[src/rtl/alu_op_sequencer.sv]
`default_nettype none
// ============================================================================
// Module  : alu_op_sequencer
// Brief   : Sequences read, execute and write-back control for the ALU/register bank.
// Revision: 1.0  initial release
// ============================================================================
module alu_op_sequencer #(
   parameter int ADDR_WIDTH = 4,
   parameter int WIDTH      = 32,
   parameter int ALU_LAT    = 2
) (
   input  logic                  clk,
   input  logic                  rst_n,
   input  logic                  cmd_valid,
   output logic                  cmd_ready,
   input  logic [1:0]            cmd_kind,
   input  logic [3:0]            cmd_alu_op,
   input  logic [ADDR_WIDTH-1:0] cmd_rs1,
   input  logic [ADDR_WIDTH-1:0] cmd_rs2,
   input  logic [ADDR_WIDTH-1:0] cmd_rd,
   input  logic [WIDTH-1:0]      cmd_imm,
   input  logic [WIDTH-1:0]      R,
   output logic [3:0]            alu_op,
   output logic                  read_port_1,
   output logic                  read_port_2,
   output logic                  write_port,
   output logic                  W,
   output logic [ADDR_WIDTH-1:0] addr_port_1,
   output logic [ADDR_WIDTH-1:0] addr_port_2,
   output logic [ADDR_WIDTH-1:0] addr_port_write,
   output logic [WIDTH-1:0]      external_write,
   output logic [WIDTH-1:0]      result,
   output logic                  done,
   output logic                  err,
   output logic                  busy
);

   localparam logic [2:0] c_IDLE  = 3'd0;
   localparam logic [2:0] c_READ  = 3'd1;
   localparam logic [2:0] c_EXEC  = 3'd2;
   localparam logic [2:0] c_WRITE = 3'd3;
   localparam logic [2:0] c_DONE  = 3'd4;

   localparam logic [1:0] c_KIND_ALU = 2'd0;
   localparam logic [1:0] c_KIND_LI  = 2'd1;
   localparam logic [1:0] c_KIND_CMP = 2'd2;

   localparam logic [3:0] c_LAT_LAST = 4'(ALU_LAT - 1);

   logic [2:0]            r_state;
   logic [1:0]            r_kind;
   logic [ADDR_WIDTH-1:0] r_rd;
   logic [WIDTH-1:0]      r_imm;
   logic [3:0]            r_cnt;
   logic                  w_accept;

   assign cmd_ready   = (r_state == c_IDLE) & rst_n;
   assign w_accept    = cmd_valid & cmd_ready;
   assign busy        = (r_state != c_IDLE);
   assign read_port_1 = (r_state == c_READ);
   assign read_port_2 = (r_state == c_READ);
   assign write_port  = (r_state == c_WRITE);
   assign W           = (r_state == c_WRITE) & (r_kind == c_KIND_LI);
   assign done        = (r_state == c_DONE);
   assign err         = (r_state == c_DONE) & (r_kind == 2'd3);

   // Datapath-facing registers only update on entry to the phase that uses them,
   // so they hold their previous values through unrelated commands.
   always_ff @(posedge clk or negedge rst_n) begin
      if (!rst_n) begin
         r_state         <= c_IDLE;
         r_kind          <= 2'd0;
         r_rd            <= '0;
         r_imm           <= '0;
         r_cnt           <= 4'd0;
         alu_op          <= 4'd0;
         addr_port_1     <= '0;
         addr_port_2     <= '0;
         addr_port_write <= '0;
         external_write  <= '0;
         result          <= '0;
      end else begin
         case (r_state)
            c_IDLE: begin
               if (w_accept) begin
                  r_kind <= cmd_kind;
                  r_rd   <= cmd_rd;
                  r_imm  <= cmd_imm;
                  case (cmd_kind)
                     c_KIND_ALU, c_KIND_CMP: begin
                        r_state     <= c_READ;
                        addr_port_1 <= cmd_rs1;
                        addr_port_2 <= cmd_rs2;
                        alu_op      <= cmd_alu_op;
                     end
                     c_KIND_LI: begin
                        r_state         <= c_WRITE;
                        addr_port_write <= cmd_rd;
                        external_write  <= cmd_imm;
                     end
                     default: r_state <= c_DONE;
                  endcase
               end
            end
            c_READ: begin
               r_state <= c_EXEC;
               r_cnt   <= c_LAT_LAST;
            end
            c_EXEC: begin
               if (r_cnt == 4'd0) begin
                  result <= R;
                  if (r_kind == c_KIND_ALU) begin
                     r_state         <= c_WRITE;
                     addr_port_write <= r_rd;
                  end else begin
                     r_state <= c_DONE;
                  end
               end else begin
                  r_cnt <= r_cnt - 4'd1;
               end
            end
            c_WRITE: begin
               if (r_kind == c_KIND_LI) result <= r_imm;
               r_state <= c_DONE;
            end
            c_DONE:  r_state <= c_IDLE;
            default: r_state <= c_IDLE;
         endcase
      end
   end

endmodule
`default_nettype wire

[config.mk]
export PLATFORM = asap7
export DESIGN_NAME = alu_op_sequencer
export DESIGN_NICKNAME = d
export VERILOG_FILES = /design/src/rtl/alu_op_sequencer.sv
export SDC_FILE = /design/constraint.sdc
export NUM_CORES = 1
export LEC_CHECK = 0
export ABC_AREA = 1
export BUFFER_PORTS_ARGS = -buffer_cell BUFx2_ASAP7_75t_R
export CORE_MARGIN = 2
export CORE_UTILIZATION = 50
export CORNER = BC
export DETAILED_ROUTE_END_ITERATION = 8
export GPL_TIMING_DRIVEN = 1
export HOLD_SLACK_MARGIN = 15.0
export PLACE_DENSITY = 0.81
export SLEW_MARGIN = 10
export SYNTH_ARGS = -nofsm -noshare
export SYNTH_HDL_FRONTEND = slang
export SYNTH_SLANG_ARGS = --single-unit
export TNS_END_PERCENT = 50
[constraint.sdc]
# times in ps, capacitances in fF
create_clock -name clk -period 270 [get_ports clk]
set_input_delay 54 -clock clk [delete_from_list [all_inputs] [get_ports clk]]
set_output_delay 54 -clock clk [all_outputs]
set_load 2 [all_outputs]
==> metrics.md, run 1 <==
| Metric | Value |
|---|---|
| Floorplan row count | 51 |
| WL/cell | 1.90 µm |
| M3 wire len | 1000 µm |
| Max Cap Viol | 0 |
| Critical Path Start Type | register |
| M2 wire length | 769 µm |
| GRT Util Overall | 8.17% |
| GP Congestion | 0.564 |
| Synthesized flop and latch total | 125 |
| P per Cell Area | 30,400 nW/µm² |
| Pleak | 61.6 nW |
| Inserted Diodes | 0 |
| Xor and xnor area share after synthesis | 0.161% |
| Final worst-path cycle share | 92.6% |
| Crit path max fanout | 5 |
| Status | finished with violations |
| H-tree levels | 4 |
| Post-Layout Inst Area | 127 µm² |
| Final wirelength | 2150 µm |
| Synth warnings | 1 |
| Largest family of logic cells by synthesized area | simple AND/OR/NAND/NOR gates |
| Finish-stage setup viols | 0 |
| HP Class | in -> reg |
| CTS buffer count | 17 |
| Worst-path clk slew | 12 ps |
| Skew-Pair Late Insertion Delay | 61 ps |
| Final Hold Fails | 0 |
| Worst Path Arrival | 196 ps |
| Clock sink count | 125 |
| Slew HR | -32.6% |
| Share of the synthesized area in the top cell type | 47.5% |
| Largest net degree at the start of global routing | 105 |
| Worst vdd ir | 8.27 mV |
| Setup CP Type | reg -> out |
| Cell count after synthesis | 666 |
| Router iterations before antenna repair | 4 |
| Total negative setup slack | 0 ps |
| Layout area overhead | 27.5% |
| RSZ-0062 raised after global routing | false |
| Die width | 18.1 µm |
| Total grt overflow | 0 |
| Antenna Nets Post-Route | 0 |
| Die H | 18.1 µm |
| Inst Count DP | 1,046 |
| Syn Std Cell Area | 99.7 µm² |
| Drt via density | 6.07 |
| Clock Tree Root | BUFx4 |
| CTS tree | done |
| Initial Utilization | 51.6% |
| Non-Filler Instances | 1,128 |
| Layout cell share with drive strength beyond 1 | 30.9% |
| Final min period | 250 ps |
| Dominant cell type by area after synthesis | DFFASRHQNx1 |
| CP endpoint kind | primary output |
| CTS Buffer Depth | 2 |
| Final Max Tran Viols | 64 |
| M4 Routed Length | 264 µm |
| # port buffers | 172 |
| Vias | 6,851 |
| RR Startpoint | r_state[2] |
| Drt initial violations | 88 |
| Hold path start | R[17] |
| DP Area | 118 µm² |
| DRC | 0 |
| Violated checks | max-slew violations |
| # Post-CTS Setup Buffers | 0 |
| Post-synth cell types | 24 |
| Layout Nets | 1,099 |
| Clock skew | 3.73 ps |
| Post-synthesis adder-cell area fraction | 0% |
| Compound-gate portion of the synthesized area | 14.3% |
| Syn Area/Cell | 0.150 µm² |
| Simple-gate portion of the synthesized area | 28.5% |
| Num ports | 173 |
| Vias in the first global route | 6,553 |
| CP startpoint | r_state[2] |
| Global-route wire length before repair | 3460 µm |
| Largest cells by area after synthesis | DFFASRHQNx1 48%, NAND2x1 15%, OAI21x1 9.2%, NAND3x1 7.9%, INVx1 4.2% |
| Fillers | 1,016 |
| Die area | 328 µm² |
| Seq/Total Area, Yosys | 47.5% |
| Post-DP HPWL | 1630 µm |
| Max Fclk | 4.00 GHz |
| Core box area | 193 µm² |
| Required time worst endpoint | 216 ps |
| Slew of the pin with the lowest slew margin | 424 ps |
## registers in the layout, indices dropped and copies added, names as in the netlist
name and count:
external_write 32, r_imm 32, result 32, addr_port_1 4, addr_port_2 4, addr_port_write 4
alu_op 4, r_cnt 4, r_rd 4, r_state 3, r_kind 2
## power breakdown
group | total, mW | switching [mW] | leakage (nW) | internal, mW
clock | 0.826 | 0.295 | 5.16 | 0.531
combinational | 1.62 | 0.931 | 42.2 | 0.689
sequential | 1.42 | 0.234 | 14.2 | 1.18
## cell usage after synthesis
library cell	instances
XOR2x2	1
NAND2x1	168
AOI21x1	4
AND3x1	4
BUFx12f	8
NAND3x1	49
OAI21x1	79
INVx1	95
NOR2x1	44
BUFx2	7
NOR2x2	4
BUFx4f	2
NAND2x2	5
NOR3x1	1
INVx3	1
TIEHIx1	1
AO21x2	28
BUFx6f	11
OAI22x1	1
AND2x2	2
DFFASRHQNx1	125
OA21x2	3
AO21x1	14
BUFx3	9
## kinds of logic (layout without fill, tap and decap cells)
kind of cell              after synthesis  in the layout
DFF                                   125            125
xor gates and xnor gates                1              1
AOI/OAI and AO/OA                     129            129
other                                   1            125
buffers and inverters                 133            369
and+or+nand+nor                       277            277
## path summary, 6_finish.rpt
| path | cells after the start | slack, ps | end |
|---|---|---|---|
| worst max-delay path | 5 | 20 | W |
| worst min-delay path | 5 | 21 | result[17] |
| worst max register to register | 8 | 28 | result[5] |
| worst min register to register | 1 | 37 | r_cnt[3] |
| max in group asynchronous | 4 | 76 | result[6] |
| min in group asynchronous | 3 | 26 | r_state[0] |
## worst max-delay path: stages, from the launching register on
cell,delay (ps)
DFFASRHQNx1,59
NAND2x1,19
NOR2x1,15
NAND2x1,19
INVx1,7
BUFx2,16
## through the flow
| stage | power [mW] | util (%) | hold WS (ps) | setup slack [ps] |
|---|---|---|---|---|
| final | 3.86 | 65.8 | 21.5 | 19.9 |
| after global placement | 3.02 | 61.0 | 36.6 | 41.7 |
| after floorplan | 2.64 | - | 35.2 | 63.4 |
| after global routing | 4.01 | 65.8 | 18.4 | 9.52 |
| after detailed placement | 3.04 | 61.0 | 37.1 | 38.9 |
| after CTS | 3.89 | 65.8 | 18.3 | 17.3 |
## layout make-up
class,count,area (µm²),area share [%]
Tap cell,102,2.97,2.34
Tie cell,125,5.47,4.30
Inverter,96,4.23,3.33
Sequential cell,125,47.4,37.3
Timing Repair Buffer,242,18.7,14.7
Clock inverter,6,0.525,0.413
Clock buffer,25,5.02,3.95
Multi-Input combinational cell,407,42.8,33.7
## per-layer routing
layer,global-route usage [%],vias up,part of all wire (%)
M1,-,2629,-
M2,17.9,3693,36
M3,15.4,428,47
M4,4.16,101,12
M5,2.86,0,5.2
M6,0,0,0
M7,0,-,0
## layout by cell type (no fill, tap or decap), drive strengths merged
master     instances
NAND3             49
NOR2              48
AND3               4
AO21              42
TIEHI            125
OAI21             79
BUF              267
NOR3               1
OAI22              1
XOR2               1
DFFASRHQN        125
INV              102
NAND2            173
OA21               3
AND2               2
AOI21              4
## repair_timing
action / 4_1_cts / 5_1_grt
endpoints found under the hold margin: 103 / 0
hold buffers: 51 / 0
setup endpoints to repair: 0 / 0
gates resized for setup: 0 / 0
(Power assumes the default switching activity.)
==> run 2: changes to the inputs <==
- CORE_MARGIN: 2 -> 1
- PLACE_DENSITY: 0.81 -> default
- PLACE_DENSITY_LB_ADDON: default -> 0.25
==> metrics.md, run 2 (same netlist as run 1, synthesis figures left out) <==
| Metric | Value |
|---|---|
| Status | finished with violations |
| Violated checks | max-slew violations |
| Core box area | 193 µm² |
| Final min period | 255 ps |
| Worst Path Arrival | 201 ps |
| Gates resized, CTS repair | 0 |
| WL/cell | 1.73 µm |
| CTS tree | done |
| Die H | 16.1 µm |
| Required time worst endpoint | 216 ps |
| Antenna Nets Post-Route | 0 |
| Slowest Stage Delay on Critical Path | 60 ps |
| Vias | 6,751 |
| Commonest cells after routing, fill and taps aside | 224 x BUFx2, 168 x NAND2x1, 125 x DFFASRHQNx1, 125 x TIEHIx1, 95 x INVx1 |
| Final Hold Fails | 0 |
| Non-Filler Instances | 1,124 |
| Largest net degree at the start of global routing | 126 |
| Pleak | 60.3 nW |
| DRC | 0 |
| Flop2flop setup slack | 16 ps |
| Worst-path clk slew | 11 ps |
| Max Cap Viol | 0 |
| Crit path max fanout | 5 |
| Skew-Pair Late Insertion Delay | 61 ps |
| RSZ-0062 raised after global routing | false |
| Worst vdd ir | 7.74 mV |
| Layout area overhead | 26.7% |
| Max Fclk | 3.93 GHz |
| Clock skew | 4.00 ps |
| Final wirelength | 1950 µm |
| Max stage delay cell, worst path | DFFASRHQNx1 |
| Reg2reg path depth | 8 |
| Total negative setup slack | 0 ps |
| Die width | 16.1 µm |
| HP Class | in -> async |
| Initial Utilization | 51.6% |
| Clock Tree Root | BUFx4 |
| P per Cell Area | 30,300 nW/µm² |
| RR Startpoint | r_state[0] |
| Setup CP Type | reg -> out |
| Critical-path cell list | NAND2x1, NOR2x1, NAND2x1, INVx1, BUFx2 |
| Layout Nets | 1,096 |
| Die area | 260 µm² |
| Layout cell share with drive strength beyond 1 | 30.6% |
| Router iterations before antenna repair | 3 |
| CTS buffer count | 17 |
| Total grt overflow | 0 |
| CP endpoint kind | primary output |
| Slew of the pin with the lowest slew margin | 365 ps |
| H-tree levels | 4 |
| Final Max Tran Viols | 40 |
| Final worst-path cycle share | 94.3% |
| Slew HR | -14.2% |
| Drt initial violations | 117 |
| Global-route wire length before repair | 3170 µm |
| CTS Buffer Depth | 2 |
| Cell mode on critical path | NAND2x1 |
| Biggest regs | external_write (32), r_imm (32), result (32) |
| Num ports | 173 |
| Clock sink count | 125 |
| Vias in the first global route | 6,405 |
| Drt via density | 6.01 |
| Finish-stage setup viols | 0 |
| Inserted Diodes | 0 |
| Worst hold slack | 6.04 ps |
| Most common cell after layout, fill and taps aside | BUFx2 |
| Final worst slack | 15.4 ps |
| GP Congestion | 0.555 |
| DP Worst Slack | 24.9 ps |
| Post-DP HPWL | 1380 µm |
| # port buffers | 172 |
| GRT Util Overall | 9.36% |
| Critical Path Start Type | register |
| Floorplan row count | 51 |
| Inst Count DP | 1,041 |
| Crit Reg-Reg Endpoint | result[9] |
run 2: how the worst max path moves through the flow:
stage | startpoint | endpoint | slack [ps] | cells past startpoint
CTS | r_state[2] | cmd_ready | 5 | 5
floorplan | r_state[2] | r_imm[26] | 63 | 8
global route | r_state[2] | W | 7 | 5
global placement | r_state[2] | r_imm[29] | 30 | 7
detailed placement | r_state[2] | r_imm[26] | 25 | 7
finish | r_state[2] | W | 15 | 5
run 2: area by class of cell:
cell class | instances | area, µm²
Clock buffer | 27 | 5.10
Clock inverter | 3 | 0.233
Fill cell | 1042 | 67.1
Inverter | 96 | 4.23
Multi-Input combinational cell | 407 | 42.8
Sequential cell | 125 | 47.4
Tap cell | 102 | 2.97
Tie cell | 125 | 5.47
Timing Repair Buffer | 239 | 18.1
run 2: stage by stage:
stage	cell area, µm²	power, mW	util (%)
floorplan	105	2.64	-
global placement	117	2.99	60.5
detailed placement	117	3.01	60.5
CTS	126	3.83	65.2
global route	126	3.96	65.3
finish	126	3.83	65.3
run 2: routing by layer:
layer | vias to the layer above | part of all wire (%) | track usage [%] | routed length (µm)
M2 | 3630 | 38 | 21.7 | 733
M6 | 0 | 0 | 0 | 0
M3 | 406 | 47 | 17.4 | 911
M1 | 2622 | - | - | -
M5 | 0 | 4.4 | 3.28 | 86
M7 | - | 0 | 0 | 0
M4 | 93 | 11 | 3.99 | 215
run 2: worst max-delay path: cells and delay by family, from the launching register on:
kind	cells	cell delay (ps)
simple gates	3	55
buf+inv	2	24
flops	1	60
run 2: report_power, final:
part           internal (mW)  switching [mW]
registers               1.18           0.238
logic                  0.687           0.915
clock network          0.525           0.278
run 2: what timing repair did:
item	CTS	global route
hold buffers	50	0
endpoints found under the hold margin	82	0
endpoints found under the setup margin	0	1
setup buffers	0	3
==> run 3: changes to the inputs <==
- ABC_AREA: 1 -> 0
- CAP_MARGIN: default -> 30
==> metrics.md, run 3 <==
| Metric | Value |
|---|---|
| M3 wire len | 939 µm |
| Final min period | 260 ps |
| Total grt overflow | 0 |
| Largest cells by area after synthesis | DFFASRHQNx1 52%, NOR2x1 7.8%, INVx1 6.1%, AO21x1 6.0%, OAI21x1 4.2% |
| Die area | 240 µm² |
| Worst Path Arrival | 206 ps |
| Drt via density | 6.37 |
| CTS buffer count | 17 |
| Commonest cells after routing, fill and taps aside | 228 x BUFx2, 126 x INVx1, 125 x DFFASRHQNx1, 125 x TIEHIx1, 81 x NOR2x1 |
| Count leader, synth | INVx1 |
| P per Cell Area | 33,600 nW/µm² |
| CP startpoint | r_state[1] |
| Critical Path Start Type | register |
| Syn Area/Cell | 0.142 µm² |
| Inst Count DP | 1,006 |
| Layout area overhead | 30.5% |
| Max Fclk | 3.84 GHz |
| Vias in the first global route | 6,380 |
| Initial Utilization | 51.2% |
| # port buffers | 172 |
| Skew-Pair Late Insertion Delay | 61 ps |
| Post-DP HPWL | 1370 µm |
| Biggest regs | external_write (32), r_imm (32), result (32) |
| Layout Nets | 1,071 |
| Antenna Nets Post-Route | 0 |
| Post-Layout Inst Area | 119 µm² |
| Main synth FF type | DFFASRHQNx1 |
| Most common cell after layout, fill and taps aside | BUFx2 |
| Core box area | 178 µm² |
| DR top layer | M5 |
| Synth warnings | 1 |
| Drt initial violations | 196 |
| Worst hold slack | 17.9 ps |
| Syn Std Cell Area | 91.0 µm² |
| Inserted Diodes | 0 |
| CTS tree | done |
| Slew HR | 35.0% |
| M2 wire length | 742 µm |
| Final worst-path cycle share | 96.4% |
| Largest net degree at the start of global routing | 116 |
| Crit path max fanout | 42 |
| Worst-path clk slew | 11 ps |
| DP Worst Slack | 36.1 ps |
| Synthesized flop and latch total | 125 |
| CP endpoint kind | primary output |
| Clock sink count | 125 |
| Share of the synthesized area in the top cell type | 52.0% |
| Max Cap Viol | 0 |
| Vias | 6,986 |
| Pleak | 55.3 nW |
| Worst vdd ir | 8.47 mV |
| Clock skew | 3.50 ps |
| Finish-stage setup viols | 0 |
| Final wirelength | 2000 µm |
| Global-route wire length before repair | 3190 µm |
| DRC | 0 |
| Required time worst endpoint | 216 ps |
| Post-synth cell types | 29 |
| Final Hold Fails | 0 |
| Layout cell share with drive strength beyond 1 | 35.0% |
| Dominant cell type by area after synthesis | DFFASRHQNx1 |
| Cell count after synthesis | 643 |
| RSZ-0062 raised after global routing | false |
| Non-Filler Instances | 1,097 |
| PnR Total Power | 3.99 mW |
| Slew of the pin with the lowest slew margin | 208 ps |
| Reg2reg path depth | 5 |
| Top cells by count, synth | 126 x INVx1, 125 x DFFASRHQNx1, 81 x NOR2x1, 62 x AO21x1, 39 x OR3x1 |
| H-tree levels | 4 |
| Crit Reg-Reg Endpoint | external_write[10] |
| Die H | 15.5 µm |
| CTS Buffer Depth | 2 |
| RR Startpoint | r_state[1] |
| Flop2flop setup slack | 37 ps |
| Router iterations before antenna repair | 4 |
| Worst Setup EP | cmd_ready |
| Floorplan row count | 49 |
| Die width | 15.5 µm |
| GP Congestion | 0.574 |
| Fraction of registers with async set/reset | 100% |
| HP Class | in -> reg |
| Setup CP Type | reg -> out |
| Status | finished clean |
| Clock Tree Root | BUFx4 |
| M4 Routed Length | 209 µm |
| GRT Util Overall | 10.2% |
| WL/cell | 1.82 µm |
| DP Area | 109 µm² |
| Final Max Tran Viols | 0 |
| Num ports | 173 |
| Final worst slack | 9.69 ps |
| Seq/Total Area, Yosys | 52.0% |
| Total negative setup slack | 0 ps |
| Fin util | 66.8% |
-- run 3: changes by cell type in the layout (fill, tap and decap cells not counted), moves of 37 or more --
| cell | before | now |
|---|---|---|
| NAND2x1 | 168 | 4 |
| NAND3x1 | 49 | 0 |
| AO21x1 | 14 | 62 |
| OAI21x1 | 79 | 33 |
| OR3x1 | 0 | 39 |
| NOR2x1 | 44 | 81 |
-- run 3: area by class of cell --
class | instances | area, µm²
Timing Repair Buffer | 244 | 18.3
Clock inverter | 7 | 0.598
Multi-Input combinational cell | 345 | 33.8
Clock buffer | 25 | 4.74
Inverter | 128 | 5.63
Tie cell | 125 | 5.47
Tap cell | 98 | 2.86
Fill cell | 966 | 59.1
Sequential cell | 125 | 47.4
-- run 3: worst min-delay path by stage --
| stage | startpoint | endpoint | slack, ps | cells after the start |
|---|---|---|---|---|
| after floorplan | rst_n | addr_port_1[0] | 37 | 0 |
| after global placement | r_cnt[3] | r_cnt[3] | 39 | 1 |
| after detailed placement | addr_port_write[0] | addr_port_write[0] | 39 | 1 |
| after CTS | cmd_rs1[1] | addr_port_1[1] | 16 | 3 |
| after global routing | cmd_rs2[1] | addr_port_2[1] | 15 | 3 |
| final | R[12] | result[12] | 18 | 4 |
-- run 3: cell families (layout without fill, tap and decap cells) --
family / count (synthesis) / count (layout) / synth area share, %
and+or+nand+nor: 179 / 179 / 18.3
buffers and inverters: 172 / 404 / 10.9
AOI/OAI and AO/OA: 166 / 166 / 18.7
DFF: 125 / 125 / 52.0
other: 1 / 125 / 0.0480
-- run 3: layer usage --
metal	up-vias	track usage, %
M7	-	0
M6	0	0
M5	0	3.64
M4	106	3.20
M3	471	18.9
M2	3776	24.5
M1	2633	-
-- run 3: what timing repair did --
| action | CTS | global route |
|---|---|---|
| hold buffers | 50 | 5 |
| setup buffers | 0 | 4 |
| gates cloned | 0 | 0 |
| gates resized for setup | 2 | 3 |
| hold endpoints to repair | 90 | 5 |
| endpoints found under the setup margin | 2 | 4 |
-- run 3: critical path, stage by stage, from the launching register on --
cell,delay (ps)
DFFASRHQNx1,42
BUFx5,37
AND3x1,31
AND2x2,18
BUFx2,14
-- run 3: power by group --
group,internal (mW),switching [mW]
logic,0.846,0.870
clock network,0.497,0.298
registers,1.21,0.266
